`src/rtl/cmult_arb.sv`:
```
// cmult_arb: round-robin scheduler sharing one external pipelined complex
// multiplier among N_REQ requesters. One operand pair is accepted per cycle,
// registered onto the multiplier inputs, and tagged with its requester id.
// The tag rides a shift register matched to the multiplier latency so the
// product can be steered back to its owner as a one-cycle r_valid strobe.
module cmult_arb #(
  parameter int N_REQ = 4,  // number of requesters (2..8)
  parameter int LAT   = 4   // multiplier latency, registered inputs to dout
) (
  input  logic                  clk,
  input  logic                  rstn,
  input  logic                  en,
  input  logic [N_REQ-1:0]      s_valid,
  output logic [N_REQ-1:0]      s_ready,
  input  logic [16*N_REQ-1:0]   s_a_i,
  input  logic [16*N_REQ-1:0]   s_a_q,
  input  logic [16*N_REQ-1:0]   s_b_i,
  input  logic [16*N_REQ-1:0]   s_b_q,
  output logic [15:0]           m_din_i0,
  output logic [15:0]           m_din_q0,
  output logic [15:0]           m_din_i1,
  output logic [15:0]           m_din_q1,
  input  logic [31:0]           m_dout_i,
  input  logic [31:0]           m_dout_q,
  output logic [N_REQ-1:0]      r_valid,
  output logic [31:0]           r_dout_i,
  output logic [31:0]           r_dout_q,
  output logic                  busy
);

  localparam int ID_W = (N_REQ > 1) ? $clog2(N_REQ) : 1;

  typedef logic [ID_W-1:0] id_t;
  typedef logic [ID_W:0]   sum_t;

  // One tag per in-flight operation: who issued it and whether it is real.
  typedef struct packed {
    logic vld;
    id_t  id;
  } tag_t;

  id_t  ptr;
  id_t  ptr_nxt;
  id_t  grant_id;
  logic grant;
  sum_t sum;
  tag_t tags [LAT+1];

  // Round-robin search from ptr upward with wrap; first valid requester wins.
  // NOTE: every output of a combinational block is given a default before any
  // branch, so no path leaves a variable unassigned and no latch is inferred.
  always_comb begin
    grant    = 1'b0;
    grant_id = '0;
    sum      = '0;
    if (en && rstn) begin
      for (int i = 0; i < N_REQ; i++) begin
        sum = {1'b0, ptr} + sum_t'(i);
        if (sum >= sum_t'(N_REQ)) begin
          sum = sum - sum_t'(N_REQ);
        end
        if (!grant && s_valid[sum[ID_W-1:0]]) begin
          grant    = 1'b1;
          grant_id = sum[ID_W-1:0];
        end
      end
    end
  end

  // One-hot ready for the winner; the pointer moves just past the winner.
  always_comb begin
    s_ready = '0;
    ptr_nxt = ptr;
    if (grant) begin
      s_ready = N_REQ'(1) << grant_id;
      ptr_nxt = (grant_id == id_t'(N_REQ - 1)) ? '0 : grant_id + id_t'(1);
    end
  end

  // Round-robin pointer register.
  // NOTE: sequential state is written with non-blocking assignments so every
  // flop samples pre-edge values regardless of block evaluation order.
  always_ff @(posedge clk or negedge rstn) begin
    if (!rstn) begin
      ptr <= '0;
    end else begin
      ptr <= ptr_nxt;
    end
  end

  // Operand registers feeding the multiplier; they hold when nothing is granted.
  always_ff @(posedge clk or negedge rstn) begin
    if (!rstn) begin
      m_din_i0 <= '0;
      m_din_q0 <= '0;
      m_din_i1 <= '0;
      m_din_q1 <= '0;
    end else if (grant) begin
      m_din_i0 <= s_a_i[16*grant_id +: 16];
      m_din_q0 <= s_a_q[16*grant_id +: 16];
      m_din_i1 <= s_b_i[16*grant_id +: 16];
      m_din_q1 <= s_b_q[16*grant_id +: 16];
    end
  end

  // Tag shift register, LAT+1 deep, advancing every cycle.
  // NOTE: this array is reset because a stale valid bit would emit a phantom
  // result; it is a handful of flops, not a RAM, so the reset is cheap.
  always_ff @(posedge clk or negedge rstn) begin
    if (!rstn) begin
      for (int i = 0; i <= LAT; i++) begin
        tags[i] <= '0;
      end
    end else begin
      tags[0] <= '{vld: grant, id: grant_id};
      for (int i = 1; i <= LAT; i++) begin
        tags[i] <= tags[i-1];
      end
    end
  end

  // Result register: strobe the owner and capture the product when the last
  // tag stage is valid; data holds otherwise.
  always_ff @(posedge clk or negedge rstn) begin
    if (!rstn) begin
      r_valid  <= '0;
      r_dout_i <= '0;
      r_dout_q <= '0;
    end else begin
      r_valid <= '0;
      if (tags[LAT].vld) begin
        r_valid  <= N_REQ'(1) << tags[LAT].id;
        r_dout_i <= m_dout_i;
        r_dout_q <= m_dout_q;
      end
    end
  end

  // Busy while anything is tagged in flight or a result strobe is out.
  always_comb begin
    busy = |r_valid;
    for (int i = 0; i <= LAT; i++) begin
      busy = busy | tags[i].vld;
    end
  end

endmodule
```
`config.mk`:
```
export PLATFORM = ihp-sg13g2
export DESIGN_NAME = cmult_arb
export DESIGN_NICKNAME = d
export VERILOG_FILES = /design/src/rtl/cmult_arb.sv
export SDC_FILE = /design/constraint.sdc
export NUM_CORES = 1
export LEC_CHECK = 0
export ABC_AREA = 0
export ABC_CLOCK_PERIOD_IN_PS = 3900
export BUFFER_PORTS_ARGS = -buffer_cell sg13g2_buf_2
export CORE_MARGIN = 20
export CORE_UTILIZATION = 51
export DETAILED_ROUTE_END_ITERATION = 7
export PLACE_DENSITY_LB_ADDON = 0.2
export SLEW_MARGIN = 20
export SYNTH_ARGS = -nofsm -noshare
export SYNTH_HDL_FRONTEND = slang
export SYNTH_SLANG_ARGS = --single-unit
```
`constraint.sdc`:
```
create_clock -name clk -period 3.9 [get_ports clk]
set_input_delay 0.78 -clock clk [delete_from_list [all_inputs] [get_ports clk]]
set_output_delay 0.78 -clock clk [all_outputs]
set_load 0.01 [all_outputs]
```
`ihp-sg13g2_excerpts/config.mk`:
```
# Some lines of ihp-sg13g2/config.mk
# A value set with ?= is a default, which the design's own settings replace.
export DONT_USE_CELLS += \
sg13g2_lgcp_1 \
sg13g2_sighold \
sg13g2_slgcp_1 \
sg13g2_dfrbp_2
export CORE_MARGIN ?= 17.5
export PLACE_DENSITY ?= 0.65
export MIN_ROUTING_LAYER    ?= Metal2
export MAX_ROUTING_LAYER    ?= Metal5
```
`ihp-sg13g2_excerpts/tech.lef`:
```
# Some lines of ihp-sg13g2/lef/sg13g2_tech.lef
LAYER Metal2
  TYPE ROUTING ;
  DIRECTION VERTICAL ;
  PITCH 0.48 ;
  WIDTH 0.20 ;
END Metal2
LAYER Metal3
  TYPE ROUTING ;
  DIRECTION HORIZONTAL ;
  PITCH 0.42 ;
  WIDTH 0.20 ;
END Metal3
LAYER Metal4
  TYPE ROUTING ;
  DIRECTION VERTICAL ;
  PITCH 0.48 ;
  WIDTH 0.20 ;
END Metal4
LAYER Metal5
  TYPE ROUTING ;
  DIRECTION HORIZONTAL ;
  PITCH 0.42 ;
  WIDTH 0.20 ;
END Metal5
# Some lines of ihp-sg13g2/lef/sg13g2_stdcell.lef
SITE CoreSite
  CLASS CORE ;
  SIZE 0.48 BY 3.78 ;
END CoreSite
```
`ihp-sg13g2_excerpts/setRC.tcl`:
```
# Some lines of ihp-sg13g2/setRC.tcl
# kohm/um and pF/um, for estimates until the routed wires are extracted.
set_layer_rc -layer Metal2 -resistance 2.53519E-03 -capacitance 1.69121E-04
set_layer_rc -layer Metal3 -resistance 1.54329E-03 -capacitance 1.82832E-04
set_layer_rc -layer Metal4 -resistance 6.31424E-04 -capacitance 1.66454E-04
set_layer_rc -layer Metal5 -resistance 6.84051E-04 -capacitance 8.57431E-05
set_wire_rc -signal -resistance 2.07259E-03 -capacitance 1.73072E-04
set_wire_rc -clock -resistance 2.48603E-03 -capacitance 1.44812E-04
```
`ihp-sg13g2_excerpts/cells.lib`:
```
/* Excerpt of the cell library that the flow read, with its values unchanged. It holds, for a
   selection of cell families, the type with the most total area after synthesis of the first run.
   Some cells of the worst setup path after synthesis of the first run are included. Some of that
   path's arcs have their delay table, with only the index points near the path's slews and loads.
   Of an arc's conditions, only those that set its delay on the path are kept. The other tables are
   samples, cut to their first index points. Other cells, attributes and tables are omitted. */
/* ihp-sg13g2/lib/sg13g2_stdcell_typ_1p20V_25C.lib */
library (sg13g2_stdcell_typ_1p20V_25C) {
  delay_model : table_lookup;
  capacitive_load_unit (1,pf);
  leakage_power_unit : "1pW";
  time_unit : "1ns";
  voltage_unit : "1V";
  nom_temperature : 25;
  nom_voltage : 1.2;
  operating_conditions (sg13g2_stdcell_typ_1p20V_25C) {
    process : 1;
    temperature : 25;
    voltage : 1.2;
  }
  power_lut_template (POWER_7x7ds1) {
    variable_1 : input_transition_time;
    variable_2 : total_output_net_capacitance;
  }
  lu_table_template (TIMING_DELAY_7x7ds1) {
    variable_1 : input_net_transition;
    variable_2 : total_output_net_capacitance;
  }
  power_lut_template (passive_POWER_7x1ds1) {
    variable_1 : input_transition_time;
  }
  cell (sg13g2_a21o_1) {
    area : 12.7008;
    pin (X) {
      direction : "output";
      function : "((A1*A2)+B1)";
      timing () {
        related_pin : "A1";
        timing_sense : positive_unate;
        timing_type : combinational;
        when : "!B1";
        cell_fall (TIMING_DELAY_7x7ds1) {
          index_1 ("0.0186, 0.0966, 0.174");
          index_2 ("0.001, 0.0234");
          values ( \
            "0.0920313, 0.15567", \
            "0.121914, 0.18623", \
            "0.142003, 0.208081" \
          );
        }
      }
    }
    pin (A1) {
      direction : "input";
      capacitance : 0.00271758;
    }
    pin (A2) {
      direction : "input";
      capacitance : 0.00280734;
    }
    pin (B1) {
      direction : "input";
      capacitance : 0.00263163;
    }
  }
  cell (sg13g2_a221oi_1) {
    area : 14.5152;
    cell_leakage_power : 157.856;
    pin (Y) {
      direction : "output";
      function : "!((A1*A2)+(B1*B2)+C1)";
    }
    pin (A1) {
      direction : "input";
      capacitance : 0.00296655;
    }
    pin (A2) {
      direction : "input";
      capacitance : 0.00300247;
    }
    pin (B1) {
      direction : "input";
      capacitance : 0.00292453;
    }
    pin (B2) {
      direction : "input";
      capacitance : 0.00302059;
    }
    pin (C1) {
      direction : "input";
      capacitance : 0.0028559;
    }
  }
  cell (sg13g2_and2_1) {
    area : 9.072;
    pin (X) {
      direction : "output";
      function : "(A*B)";
      timing () {
        related_pin : "B";
        timing_sense : positive_unate;
        timing_type : combinational;
        cell_rise (TIMING_DELAY_7x7ds1) {
          index_1 ("0.0186, 0.0966");
          index_2 ("0.001, 0.0234, 0.039");
          values ( \
            "0.0708644, 0.139707, 0.183297", \
            "0.101782, 0.171414, 0.21506" \
          );
        }
      }
    }
    pin (A) {
      direction : "input";
      capacitance : 0.00254256;
    }
    pin (B) {
      direction : "input";
      capacitance : 0.00253612;
    }
  }
  cell (sg13g2_buf_8) {
    area : 23.5872;
    pin (X) {
      direction : "output";
      function : "A";
      timing () {
        related_pin : "A";
        timing_sense : positive_unate;
        timing_type : combinational;
        cell_fall (TIMING_DELAY_7x7ds1) {
          index_1 ("0.0186, 0.0966, 0.174");
          index_2 ("0.001, 0.1872");
          values ( \
            "0.0630408, 0.128584", \
            "0.100198, 0.166951", \
            "0.124937, 0.193854" \
          );
        }
      }
    }
    pin (A) {
      direction : "input";
      capacitance : 0.00856578;
    }
  }
  cell (sg13g2_dfrbpq_1) {
    area : 48.9888;
    cell_leakage_power : 510.516;
    pin (Q) {
      direction : "output";
      function : "IQ";
    }
    pin (CLK) {
      direction : "input";
      capacitance : 0.00276968;
      internal_power () {
        rise_power (passive_POWER_7x1ds1) {
          index_1 ("0.0186, 0.0966, 0.174");
          values ( \
            "0.0110468, 0.0106605, 0.0106869" \
          );
        }
      }
    }
    pin (D) {
      direction : "input";
      capacitance : 0.00141962;
    }
    pin (RESET_B) {
      direction : "input";
      capacitance : 0.00508666;
    }
    ff (IQ,IQN) {
      clear : "RESET_B'";
      clocked_on : "CLK";
      next_state : "D";
    }
  }
  cell (sg13g2_inv_1) {
    area : 5.4432;
    cell_leakage_power : 63.0032;
    pin (Y) {
      direction : "output";
      function : "!(A)";
    }
    pin (A) {
      direction : "input";
      capacitance : 0.00286745;
    }
  }
  cell (sg13g2_inv_16) {
    area : 34.4736;
    pin (Y) {
      direction : "output";
      function : "!(A)";
      timing () {
        related_pin : "A";
        timing_sense : negative_unate;
        timing_type : combinational;
        cell_rise (TIMING_DELAY_7x7ds1) {
          index_1 ("0.0186, 0.0966");
          index_2 ("0.001, 0.3744");
          values ( \
            "0.0190126, 0.0883984", \
            "0.0333817, 0.130561" \
          );
        }
      }
    }
    pin (A) {
      direction : "input";
      capacitance : 0.0435406;
    }
  }
  cell (sg13g2_mux2_1) {
    area : 18.144;
    cell_leakage_power : 246.339;
    pin (X) {
      direction : "output";
      function : "(!S*A0)+(S*A1)";
      internal_power () {
        related_pin : "S";
        rise_power (POWER_7x7ds1) {
          index_1 ("0.0186, 0.0966, 0.174");
          index_2 ("0.001, 0.0234");
          values ( \
            "0.00907677, 0.00945737", \
            "0.00898543, 0.00934673", \
            "0.00895423, 0.00924473" \
          );
        }
      }
    }
    pin (A0) {
      direction : "input";
      capacitance : 0.00278055;
    }
    pin (A1) {
      direction : "input";
      capacitance : 0.00288461;
    }
    pin (S) {
      direction : "input";
      capacitance : 0.00505031;
    }
  }
  cell (sg13g2_nor2b_1) {
    area : 9.072;
    pin (Y) {
      direction : "output";
      function : "!(A+!B_N)";
      timing () {
        related_pin : "B_N";
        timing_sense : positive_unate;
        timing_type : combinational;
        cell_fall (TIMING_DELAY_7x7ds1) {
          index_1 ("0.0186, 0.0966, 0.174");
          index_2 ("0.001, 0.0234, 0.039");
          values ( \
            "0.0589287, 0.112919, 0.147915", \
            "0.0923238, 0.147495, 0.182569", \
            "0.113054, 0.169206, 0.204346" \
          );
        }
      }
    }
    pin (A) {
      direction : "input";
      capacitance : 0.00292348;
    }
    pin (B_N) {
      direction : "input";
      capacitance : 0.00226593;
    }
  }
}
```
Word level (Yosys, flattened, before mapping)
Cells that the tools add are included.
Cells by class
  $add $sub $neg: 8
  muxes and demuxes: 32
  shifts and indexed selects: 6
  bitwise logic cells: 5
  $lt $le $gt $ge: 8
  eq/ne operators: 1
  reduce and logical (&&, ||, !) cells: 8
Operators with widths (count)
  64-bit by 7-bit variable part select with 16-bit output: 4
  2-bit two-way mux: 14
  2-bit by 3-bit < comparator with 1-bit output (second input constant): 4
  1-bit two-way mux: 12
  3-bit >= comparator (second input constant): 3
  1-bit binary-select mux with 2-bit select: 4
  4-bit two-way mux: 2
  1-bit by 2-bit left shift with 4-bit output (first input constant): 2
  2-bit by 1-bit subtractor with 2-bit output (second input constant): 4
  2-bit by 2-bit adder with 3-bit output (second input constant): 2
  1-bit bitwise OR: 5
  1-bit logical AND: 4
  4-bit OR reduction: 1
  2-bit by 1-bit adder with 3-bit output (second input constant): 1
  2-bit by 3-bit >= comparator with 1-bit output (second input constant): 1
  1-bit zero test: 3
  2-bit by 1-bit adder with 2-bit output (second input constant): 1
  2-bit equality test (second input constant): 1
Word-level totals
  register bits: 149
  input bits: 327
  output and inout port bits: 137
  word-level logic and storage cells: 86

Logic depth before layout (Yosys ltp)
Gate-level depths: netlist of the first run.
  word-level depth: 21
  depth in mapped cells: 10

Least setup slack after synthesis of the first run
OpenSTA, ideal clock, no wires.
  kind: input-to-output
  start: input port s_valid[0]
  end: output port s_ready[3]
  arrival: 1554 ps
  setup slack: 1566 ps
  cell stages on the path: 8
  path buffers: 3
  cell sequence: buf_8 -> nor2b_1 -> or4_1 -> buf_4 -> a21o_1 -> buf_8 -> inv_16 -> and2_1
On the way
  longest elaborated chain between the ends: 18
  elaborated cells on any way between the ends: 29
RTL lines
  start, declared: RTL line 13  | input logic [N_REQ-1:0] s_valid,
  1-bit binary-select mux with 2-bit select: RTL line 62  | if (!grant && s_valid[sum[ID_W-1:0]]) begin
  1-bit two-way mux (implied by the code): RTL line 62
  1-bit two-way mux: RTL line 62
  1-bit two-way mux: RTL line 56  | if (en && rstn) begin
  1-bit zero test: RTL line 62
  1-bit logical AND: RTL line 62
  1-bit two-way mux: RTL line 62
  1-bit two-way mux: RTL line 56
  [2 not listed]
  1-bit two-way mux: RTL line 62
  1-bit two-way mux: RTL line 56
  1-bit zero test: RTL line 62
  1-bit logical AND: RTL line 62
  2-bit two-way mux: RTL line 62
  2-bit two-way mux: RTL line 56
  1-bit by 2-bit left shift with 4-bit output: RTL line 75  | s_ready = N_REQ'(1) << grant_id;
  4-bit two-way mux *: RTL line 74  | if (grant) begin
  end, declared: RTL line 14  | output logic [N_REQ-1:0] s_ready,
Mark *: on every way between the ends. The rest lies on a longest branch, timed or not. The select of a mux whose other input is x is not followed.

Worst setup path in the final report of the first run
  start: input port s_valid[0]
  end: output port s_ready[1]
The elaborated chain is that of the path after synthesis.

Use of the excerpt's cells after synthesis of the first run
Instances and area
  dfrbpq_1: count 149, area of all instances 7299.3 um2
  mux2_1: count 64, area of all instances 1161.2 um2
  a221oi_1: count 67, area of all instances 972.5 um2
  inv_1: count 155, area of all instances 843.7 um2
  buf_8: count 10, area of all instances 235.9 um2
  a21o_1: count 9, area of all instances 114.3 um2
  inv_16: count 1, area of all instances 34.5 um2
  nor2b_1: count 2, area of all instances 18.1 um2
  and2_1: count 1, area of all instances 9.1 um2
  other types (23): count 358, area of all instances 3722.8 um2
  total: count 816, area of all instances 14411.4 um2

Worst setup path after synthesis of the first run, arc by arc
OpenSTA, ideal clock, no wires.
Start of the path
  kind: input-to-output
  arrival at the input port: 0.7800 ns
Arcs
  buf_8: timing arc A to X, edge in and out fall to fall, slew at the input 0.0000 ns, fanout 9, load 0.0256 pF, cell delay 0.0628 ns, output arrival 0.8428 ns
  nor2b_1: timing arc B_N to Y, edge in and out fall to fall, slew at the input 0.0245 ns, fanout 2, load 0.0056 pF, cell delay 0.0725 ns, output arrival 0.9153 ns
  or4_1: timing arc C to X, edge in and out fall to fall, slew at the input 0.0315 ns, fanout 1, load 0.0036 pF, cell delay 0.1803 ns, output arrival 1.0956 ns
  buf_4: timing arc A to X, edge in and out fall to fall, slew at the input 0.0438 ns, fanout 9, load 0.0229 pF, cell delay 0.0898 ns, output arrival 1.1854 ns
  a21o_1: timing arc A1 to X, edge in and out fall to fall, slew at the input 0.0331 ns, fanout 1, load 0.0084 pF, cell delay 0.1187 ns, output arrival 1.3042 ns
  buf_8: timing arc A to X, edge in and out fall to fall, slew at the input 0.0434 ns, fanout 10, load 0.0662 pF, cell delay 0.0979 ns, output arrival 1.4021 ns
  inv_16: timing arc A to Y, edge in and out fall to rise, slew at the input 0.0406 ns, fanout 10, load 0.0725 pF, cell delay 0.0379 ns, output arrival 1.4399 ns
  and2_1: timing arc B to X, edge in and out rise to rise, slew at the input 0.0310 ns, fanout 2, load 0.0135 pF, cell delay 0.1142 ns, output arrival 1.5541 ns
End of the path
  arrival: 1.5541 ns
  required time: 3.1200 ns
  setup slack: 1.5659 ns

==> flow_summary.toml, run 1 <==
[run_status]
status = "complete, but fails checks"
violations = "fanout limit"

[clock_network]
cts-resized-gates = 0
path_clk_slew_ns = 0.02
cts-buffers-inserted = 49
cts_root_buf = "buf_8"
cts_max_level = 5
cts_max_path_buffers = 3
clk_latency_ns = 0.37
post-cts-setup-buffers = 0
cts.sink_count = 149
hold_buffers = 0
cts_tree = "built"

[timing]
slew_violations = 0
grt_setup_unrepaired = "false"
worst_pin_slew_ns = 0.640
holdWs_ns = 0.191
period_share_pct = 74.8
fin_worst_skew_ns = 0.00893
timing.fmax_ghz = 0.343
timing.final.crit_period_ns = 2.92
hold_viol = 0
drv_fanout = 1
max_slew_margin_pct = 74.5
layout_setup_ws_ns = 0.984
setup_viol = 0
setup_tns_ns = 0

[global_route]
grt_use_metal2_pct = 33.5
metal4_usage_pct = 0.404
use_metal3_pct = 23.4
grt_usage_pct = 14.0
grt_overflow = 0
grt_first_pass_wirelength_mm = 66.2
busiest_layer = "Metal2"
grt_pass1_vias = 8491
grt_max_degree = 17
antenna_found_initial = 0

[yosys]
syn_avg_cell_area_um2 = 17.7
yosys_warnings = 1
synth-main-ff-cell = "dfrbpq_1"
synthesis.nets = 1143
ys_ff_latch = 149
synthCells = 816
yosysSeqAreaShare_pct = 50.6
netlist_area_mm2 = 0.0144
synth.distinct_cells = 32

[die]
die_x_um = 208
rows = 43
dieArea_mm2 = 0.0433
core-area_mm2 = 0.0272
ios = 464
die_h_um = 208
nWellTaps = 0
initial_core_util_pct = 52.9

[critical_path]
start_kind = "input pin"
critPathKind = "input pin to output port"
arrival_ns = 2.14
worst-endpoint-required_ns = 3.12
path_max_fanout = 8
end_kind = "output port"

[final_layout]
regArea_mm2 = 0.00730
multiInputGateArea_mm2 = 0.00531
drive_gt1_share_pct = 39.5
fillCellCount = 1150
nNetsFinal = 1698
diodes = 0
syn_to_final_growth_pct = 39.4

[power]
powerDensity_mw_per_mm2 = 255
p_switching_mw = 1.15
power_leakage_nw = 624
swShare_pct = 22.3
finalPower_mw = 5.13
clkPwrFrac_pct = 34.8
seqPwrFrac_pct = 47.5
pwr-share-comb_pct = 17.7
vdd_drop_max_v = 0.00436
intPower_mw = 3.98

[drt]
vias_per_cell = 6.08
firstDrtPassIters = 5
drt_iter0_markers = 546
wl_mm = 46.9
wl_per_cell_um = 34.0
postRouteAntennaNets = 0
vias = 8386
drc = 0

[hold_path]
hp-class = "flip-flop to flip-flop"

[flow_run]
cap_violations = 0

[placed_design]
dp_worst_setup_slack_ns = 0.994
routabilityCongestion = 0.654
hpwlAfterDp_mm = 37.4
io_buffers = 463
-- synth_stat cells, drive strengths merged (9+ instances only) --
| cell type | n | area [um2] |
|---|---|---|
| buf | 74 | 922 |
| nor2 | 13 | 98.0 |
| mux2 | 64 | 1160 |
| o21ai | 41 | 372 |
| nor3 | 73 | 670 |
| a21o | 9 | 114 |
| a21oi | 59 | 688 |
| a22oi | 57 | 618 |
| inv | 156 | 878 |
| and3 | 24 | 305 |
| dfrbpq | 149 | 7300 |
| a221oi | 67 | 973 |
-- layout make-up --
| cell class | count | share of cell area [%] |
|---|---|---|
| Inverter | 156 | 4.37 |
| Clock buffer | 49 | 7.49 |
| Clock inverter | 11 | 0.298 |
| Sequential cell | 149 | 36.3 |
| Timing Repair Buffer | 578 | 25.1 |
| Multi-Input combinational cell | 437 | 26.5 |
-- per-layer routing --
layer	part of all wire, %	wire length (um)
Metal2	47	22100
Metal3	48	22300
Metal4	5.2	2430
Metal5	0.023	11
-- cell families after synthesis --
logic type / count (synthesis) / share of synthesized area [%]
AOI/OAI and AO/OA: 233 / 19.2
muxes: 64 / 8.06
buffers and inverters: 230 / 12.5
DFF: 149 / 50.6
and+or+nand+nor: 140 / 9.62
-- path summary, 6_finish.rpt --
check                           startpoint            to  slack, ns  cells after the start
worst min-delay path               tags[3]       tags[0]       0.19                      0
max in group asynchronous             rstn   m_din_q1[9]       2.35                      5
worst min register to register     tags[3]       tags[0]       0.19                      0
worst max register to register      ptr[0]  m_din_q0[10]       1.84                      9
worst max-delay path            s_valid[0]    s_ready[1]       0.98                      7
min in group asynchronous             rstn  m_din_q0[10]       0.84                      2
-- per-stage QoR --
stage               util (%)  cells  area [um2]
finish                  73.8   1380       20100
floorplan                  -    816       14400
CTS                     73.8   1380       20100
global placement        68.0   1320       18500
global route            73.8   1380       20100
detailed placement      68.0   1320       18500
-- critical path, stage by stage --
cell	delay (ns)
buf_2	0.07
buf_1	0.14
nand2b_1	0.08
nand4_1	0.38
a21o_1	0.34
nor2_1	0.21
buf_2	0.14
-- cell usage in the layout, fill, tap and decap left out, drive strengths merged --
cell / synthesis / layout
inv: 156 / 167
and2: 1 / 1
a21o: 9 / 9
nand3: 1 / 1
buf: 74 / 627
a22oi: 57 / 57
or2: 2 / 2
and3: 24 / 24
o21ai: 41 / 41
dfrbpq: 149 / 149
a21oi: 59 / 59
nand3b: 8 / 8
nand4: 3 / 3
nor4: 2 / 2
nor2: 13 / 13
mux2: 64 / 64
nand2: 6 / 6
nor2b: 3 / 3
nor3: 73 / 73
nand2b: 3 / 3
or4: 1 / 1
a221oi: 67 / 67
-- state kept, by name, indices dropped and copies added (netlist names) --
name	count
r_dout_i	32
r_dout_q	32
m_din_i0	16
m_din_i1	16
m_din_q0	16
m_din_q1	16
tags	15
r_valid	4
ptr	2
-- power by group through the flow --
stage               Sequential, mW  Clock, mW  Combinational, mW
floorplan                     2.48          0              0.433
CTS                           2.44       1.79              0.909
detailed placement            2.44          0              0.897
global placement              2.43          0              0.883
finish                        2.44       1.78              0.909
global route                  2.45       1.86              0.991
Power figures use the tool's default switching activity.
==> inputs of run 2 (changes only) <==
--- a/config.mk
+++ b/config.mk
@@ -6,10 +6,10 @@
 export NUM_CORES = 1
 export LEC_CHECK = 0
 export ABC_AREA = 0
-export ABC_CLOCK_PERIOD_IN_PS = 3900
+export ABC_CLOCK_PERIOD_IN_PS = 3050
 export BUFFER_PORTS_ARGS = -buffer_cell sg13g2_buf_2
 export CORE_MARGIN = 20
-export CORE_UTILIZATION = 51
+export CORE_UTILIZATION = 47
 export DETAILED_ROUTE_END_ITERATION = 7
 export PLACE_DENSITY_LB_ADDON = 0.2
 export SLEW_MARGIN = 20
==> constraint.sdc (replaced) <==
create_clock -name clk -period 3.05 [get_ports clk]
set_input_delay 0.61 -clock clk [delete_from_list [all_inputs] [get_ports clk]]
set_output_delay 0.61 -clock clk [all_outputs]
set_load 0.01 [all_outputs]
==> flow_summary.toml, run 2 (same netlist as run 1, synthesis figures left out) <==
[clock_network]
cts_max_level = 5
hold_buffers = 0
cts_max_path_buffers = 3
post-cts-setup-buffers = 0
cts-buffers-inserted = 49
cts-resized-gates = 0
cts_root_buf = "buf_8"
cts.sink_count = 149
cts_tree = "built"
clk_latency_ns = 0.38
path_clk_slew_ns = 0.03

[global_route]
grt_first_pass_wirelength_mm = 63.2
antenna_found_initial = 0
grt_usage_pct = 12.4
grt_overflow = 0
grt_max_degree = 17
grt_pass1_vias = 8487

[critical_path]
crit_top_cell = "buf_2"
start_kind = "input pin"
critPathKind = "input pin to output port"
worst-endpoint-required_ns = 2.44
path_buf_inv = 4
path_cells = "buf_2 > buf_1 > nor2b_1 > or4_1 > a21o_1 > inv_16 > and2_1 > buf_2"
arrival_ns = 1.70
cp_slowest_stage_delay_ns = 0.27
path_max_fanout = 7
cpMaxStageDelayCell = "or4_1"
cp_top_family = "simple AND/OR/NAND/NOR gates"
end_kind = "output port"

[die]
initial_core_util_pct = 48.5
core-area_mm2 = 0.0297
ios = 464
nWellTaps = 0
die_x_um = 215
dieArea_mm2 = 0.0463
die_h_um = 215
rows = 45

[timing]
drv_fanout = 1
slew_violations = 0
grt_setup_unrepaired = "false"
setup_viol = 0
max_slew_margin_pct = 77.9
timing.final.crit_period_ns = 2.31
timing.fmax_ghz = 0.432
worst_pin_slew_ns = 0.555
period_share_pct = 75.8
fin_worst_skew_ns = 0.0152
layout_setup_ws_ns = 0.737
hold_viol = 0
setup_tns_ns = 0

[final_layout]
drive_gt1_share_pct = 39.2
fin_area_mm2 = 0.0202
final_common_cell = "buf_2"
nNetsFinal = 1707
syn_to_final_growth_pct = 39.8
fillCellCount = 1439
diodes = 0
top_regs = "r_dout_i: 32 flops, r_dout_q: 32 flops"
final_cell_mix = "buf_2, inv_1, dfrbpq_1"

[run_status]
violations = "fanout limit"
status = "complete, but fails checks"

[drt]
drt_iter0_markers = 439
wl_mm = 43.9
vias = 8053
wl_per_cell_um = 31.6
firstDrtPassIters = 5
drc = 0
postRouteAntennaNets = 0
vias_per_cell = 5.80

[power]
seqPwrFrac_pct = 47.7
pwr-share-comb_pct = 17.7
powerDensity_mw_per_mm2 = 324
p_switching_mw = 1.42
power_leakage_nw = 756
swShare_pct = 21.8
clkPwrFrac_pct = 34.7
vdd_drop_max_v = 0.00368
intPower_mw = 5.10

[placed_design]
io_buffers = 463
placed_area_mm2 = 0.0186
routabilityCongestion = 0.640
hpwlAfterDp_mm = 36.6
dp_worst_setup_slack_ns = 0.526

[flow_run]
cap_violations = 0

[hold_path]
hp-class = "flip-flop to flip-flop"
run 2: final timing paths:
| kind | start | endpoint | slack [ns] | cells past startpoint |
|---|---|---|---|---|
| setup / recovery | s_valid[0] | s_ready[3] | 0.74 | 8 |
| hold / removal | tags[10] | tags[7] | 0.18 | 0 |
| setup reg to reg | ptr[0] | m_din_q0[8] | 1.12 | 9 |
| hold reg to reg | tags[10] | tags[7] | 0.18 | 0 |
| max in group asynchronous | rstn | r_dout_i[31] | 1.17 | 7 |
| min in group asynchronous | rstn | m_din_q0[11] | 0.68 | 2 |
run 2: power groups by stage:
stage	sequential (mW)	clock, mW	combinational [mW]
2_1_floorplan	3.17	0	0.554
3_3_place_gp	3.12	0	1.13
3_5_place_dp	3.12	0	1.15
4_1_cts	3.11	2.28	1.15
5_1_grt	3.13	2.37	1.26
6_report	3.11	2.26	1.15
run 2: cell type report:
class / count / area, um2 / share of cell area [%]
Timing Repair Buffer: 587 / 5100 / 25.3
Clock buffer: 49 / 1500 / 7.46
Clock inverter: 11 / 59.9 / 0.297
Inverter: 156 / 878 / 4.36
Multi-Input combinational cell: 437 / 5310 / 26.4
Sequential cell: 149 / 7300 / 36.2
run 2: metal layers:
metal | up-vias | wire length (um) | track usage, %
Metal1 | 4134 | - | -
Metal5 | - | 8 | 0
Metal3 | 169 | 21900 | 21.5
Metal4 | 2 | 1130 | 0.0386
Metal2 | 3748 | 20800 | 28.6
run 2: per-stage QoR:
step | std cells | hold WS [ns] | total power [mW] | utilization (%)
global placement | 1329 | 0.184 | 4.25 | 62.6
finish | 1389 | 0.182 | 6.52 | 67.8
detailed placement | 1329 | 0.184 | 4.27 | 62.6
floorplan | 816 | 0.184 | 3.72 | -
global route | 1389 | 0.162 | 6.77 | 67.8
CTS | 1389 | 0.172 | 6.54 | 67.8
==> inputs of run 3 (changes only) <==
--- a/config.mk
+++ b/config.mk
@@ -6,7 +6,7 @@
 export NUM_CORES = 1
 export LEC_CHECK = 0
 export ABC_AREA = 0
-export ABC_CLOCK_PERIOD_IN_PS = 3050
+export ABC_CLOCK_PERIOD_IN_PS = 2300
 export BUFFER_PORTS_ARGS = -buffer_cell sg13g2_buf_2
 export CORE_MARGIN = 20
 export CORE_UTILIZATION = 47
==> constraint.sdc (replaced) <==
create_clock -name clk -period 2.3 [get_ports clk]
set_input_delay 0.46 -clock clk [delete_from_list [all_inputs] [get_ports clk]]
set_output_delay 0.46 -clock clk [all_outputs]
set_load 0.01 [all_outputs]
==> flow_summary.toml, run 3 (same netlist as run 1, synthesis figures left out) <==
[timing]
max_slew_margin_pct = 79.5
period_share_pct = 83.9
grt_setup_unrepaired = "false"
fin_worst_skew_ns = 0.00870
hold_viol = 0
setup_tns_ns = 0
holdWs_ns = 0.188
worst_pin_slew_ns = 0.514
setup_viol = 0
drv_fanout = 1
timing.fmax_ghz = 0.518
slew_violations = 0
timing.final.crit_period_ns = 1.93

[die]
die_x_um = 215
rows = 45
initial_core_util_pct = 48.5
dieArea_mm2 = 0.0463
die_h_um = 215
ios = 464
nWellTaps = 0
core-area_mm2 = 0.0297

[drt]
vias_per_cell = 5.77
vias = 8040
drc = 0
wl_per_cell_um = 32.0
wl_mm = 44.5
firstDrtPassIters = 5
postRouteAntennaNets = 0
drt_iter0_markers = 482

[power]
finalPower_mw = 8.66
vdd_drop_max_v = 0.00796
seqPwrFrac_pct = 47.6
intPower_mw = 6.76
power_leakage_nw = 752
clkPwrFrac_pct = 34.7
swShare_pct = 21.9
powerDensity_mw_per_mm2 = 429
p_switching_mw = 1.90
pwr-share-comb_pct = 17.7

[global_route]
grt_overflow = 0
grt_first_pass_wirelength_mm = 62.8
grt_usage_pct = 12.5
antenna_found_initial = 0
grt_max_degree = 17
grt_pass1_vias = 8319

[final_layout]
final_common_cell = "buf_2"
nNetsFinal = 1711
finish.utilization_pct = 67.9
syn_to_final_growth_pct = 40.0
final_cell_mix = "buf_2, inv_1, dfrbpq_1"
diodes = 0
drive_gt1_share_pct = 39.1
top_regs = "r_dout_i: 32 flops, r_dout_q: 32 flops"

[critical_path]
cp_slowest_stage_delay_ns = 0.28
path_cells = "buf_1 > or4_1 > a21o_1 > inv_16 > and2_1 > buf_2"
path_max_fanout = 8
cpMaxStageDelayCell = "a21o_1"
start_kind = "flip-flop"
worst-endpoint-required_ns = 1.84
critPathKind = "flip-flop to output port"
arrival_ns = 1.47
end_kind = "output port"

[clock_network]
cts_root_buf = "buf_8"
cts-buffers-inserted = 49
cts.sink_count = 149
cts_max_level = 5
clk_latency_ns = 0.37
cts-resized-gates = 0
cts_tree = "built"
post-cts-setup-buffers = 0
cts_max_path_buffers = 3
hold_buffers = 0
path_clk_slew_ns = 0.03

[placed_design]
hpwlAfterDp_mm = 37.0
routabilityCongestion = 0.648
io_buffers = 463

[hold_path]
hp-class = "flip-flop to flip-flop"

[run_status]
status = "complete, but fails checks"
violations = "fanout limit"

[flow_run]
cap_violations = 0
run 3: changes by cell type in the layout (fill, tap and decap cells not counted), sizes merged:
cell | previous run | this run
buf | 636 | 640
run 3: routing by layer:
metal | global-route usage (%) | vias up | routed length, um
Metal5 | 0 | - | 20
Metal1 | - | 4147 | -
Metal2 | 29.1 | 3675 | 21100
Metal4 | 0.289 | 4 | 1780
Metal3 | 21.3 | 214 | 21600
run 3: path summary, 6_finish.rpt:
kind	startpoint	end	slack, ns	cells after the start
max in group asynchronous	rstn	m_din_q0[2]	1.00	5
min in group asynchronous	rstn	m_din_q0[9]	0.55	2
worst min-delay path	tags[3]	tags[0]	0.19	0
worst min register to register	tags[3]	tags[0]	0.19	0
worst max register to register	ptr[1]	m_din_i0[12]	0.54	8
worst max-delay path	ptr[1]	s_ready[3]	0.37	6
run 3: area by class of cell:
class | instances | area, um2
sequential | 149 | 7300
timing repair buffer | 591 | 5130
inverter | 156 | 878
clock buffer | 49 | 1500
clock inverter | 11 | 59.9
fill | 1447 | 9530
multi-input combinational | 437 | 5310
run 3: critical path, delay by kind of cell (launching register included):
family	cells	cell delay (ns)
compound gates	1	0.28
buf+inv	3	0.29
flops	1	0.18
simple gates	2	0.35
run 3: power by group through the flow:
stage / clock network [mW] / logic, mW / registers (mW)
3_3_place_gp: 0 / 1.51 / 4.13
6_report: 3.01 / 1.53 / 4.12
2_1_floorplan: 0 / 0.735 / 4.20
5_1_grt: 3.15 / 1.68 / 4.16
4_1_cts: 3.02 / 1.54 / 4.12
3_5_place_dp: 0 / 1.53 / 4.14
run 3: stage by stage:
step / area (um2) / setup WS (ns) / std cells
2_1_floorplan: 14400 / 0.606 / 816
3_3_place_gp: 18600 / 0.347 / 1333
3_5_place_dp: 18600 / 0.298 / 1333
4_1_cts: 20200 / 0.346 / 1393
5_1_grt: 20200 / 0.274 / 1393
6_report: 20200 / 0.371 / 1393
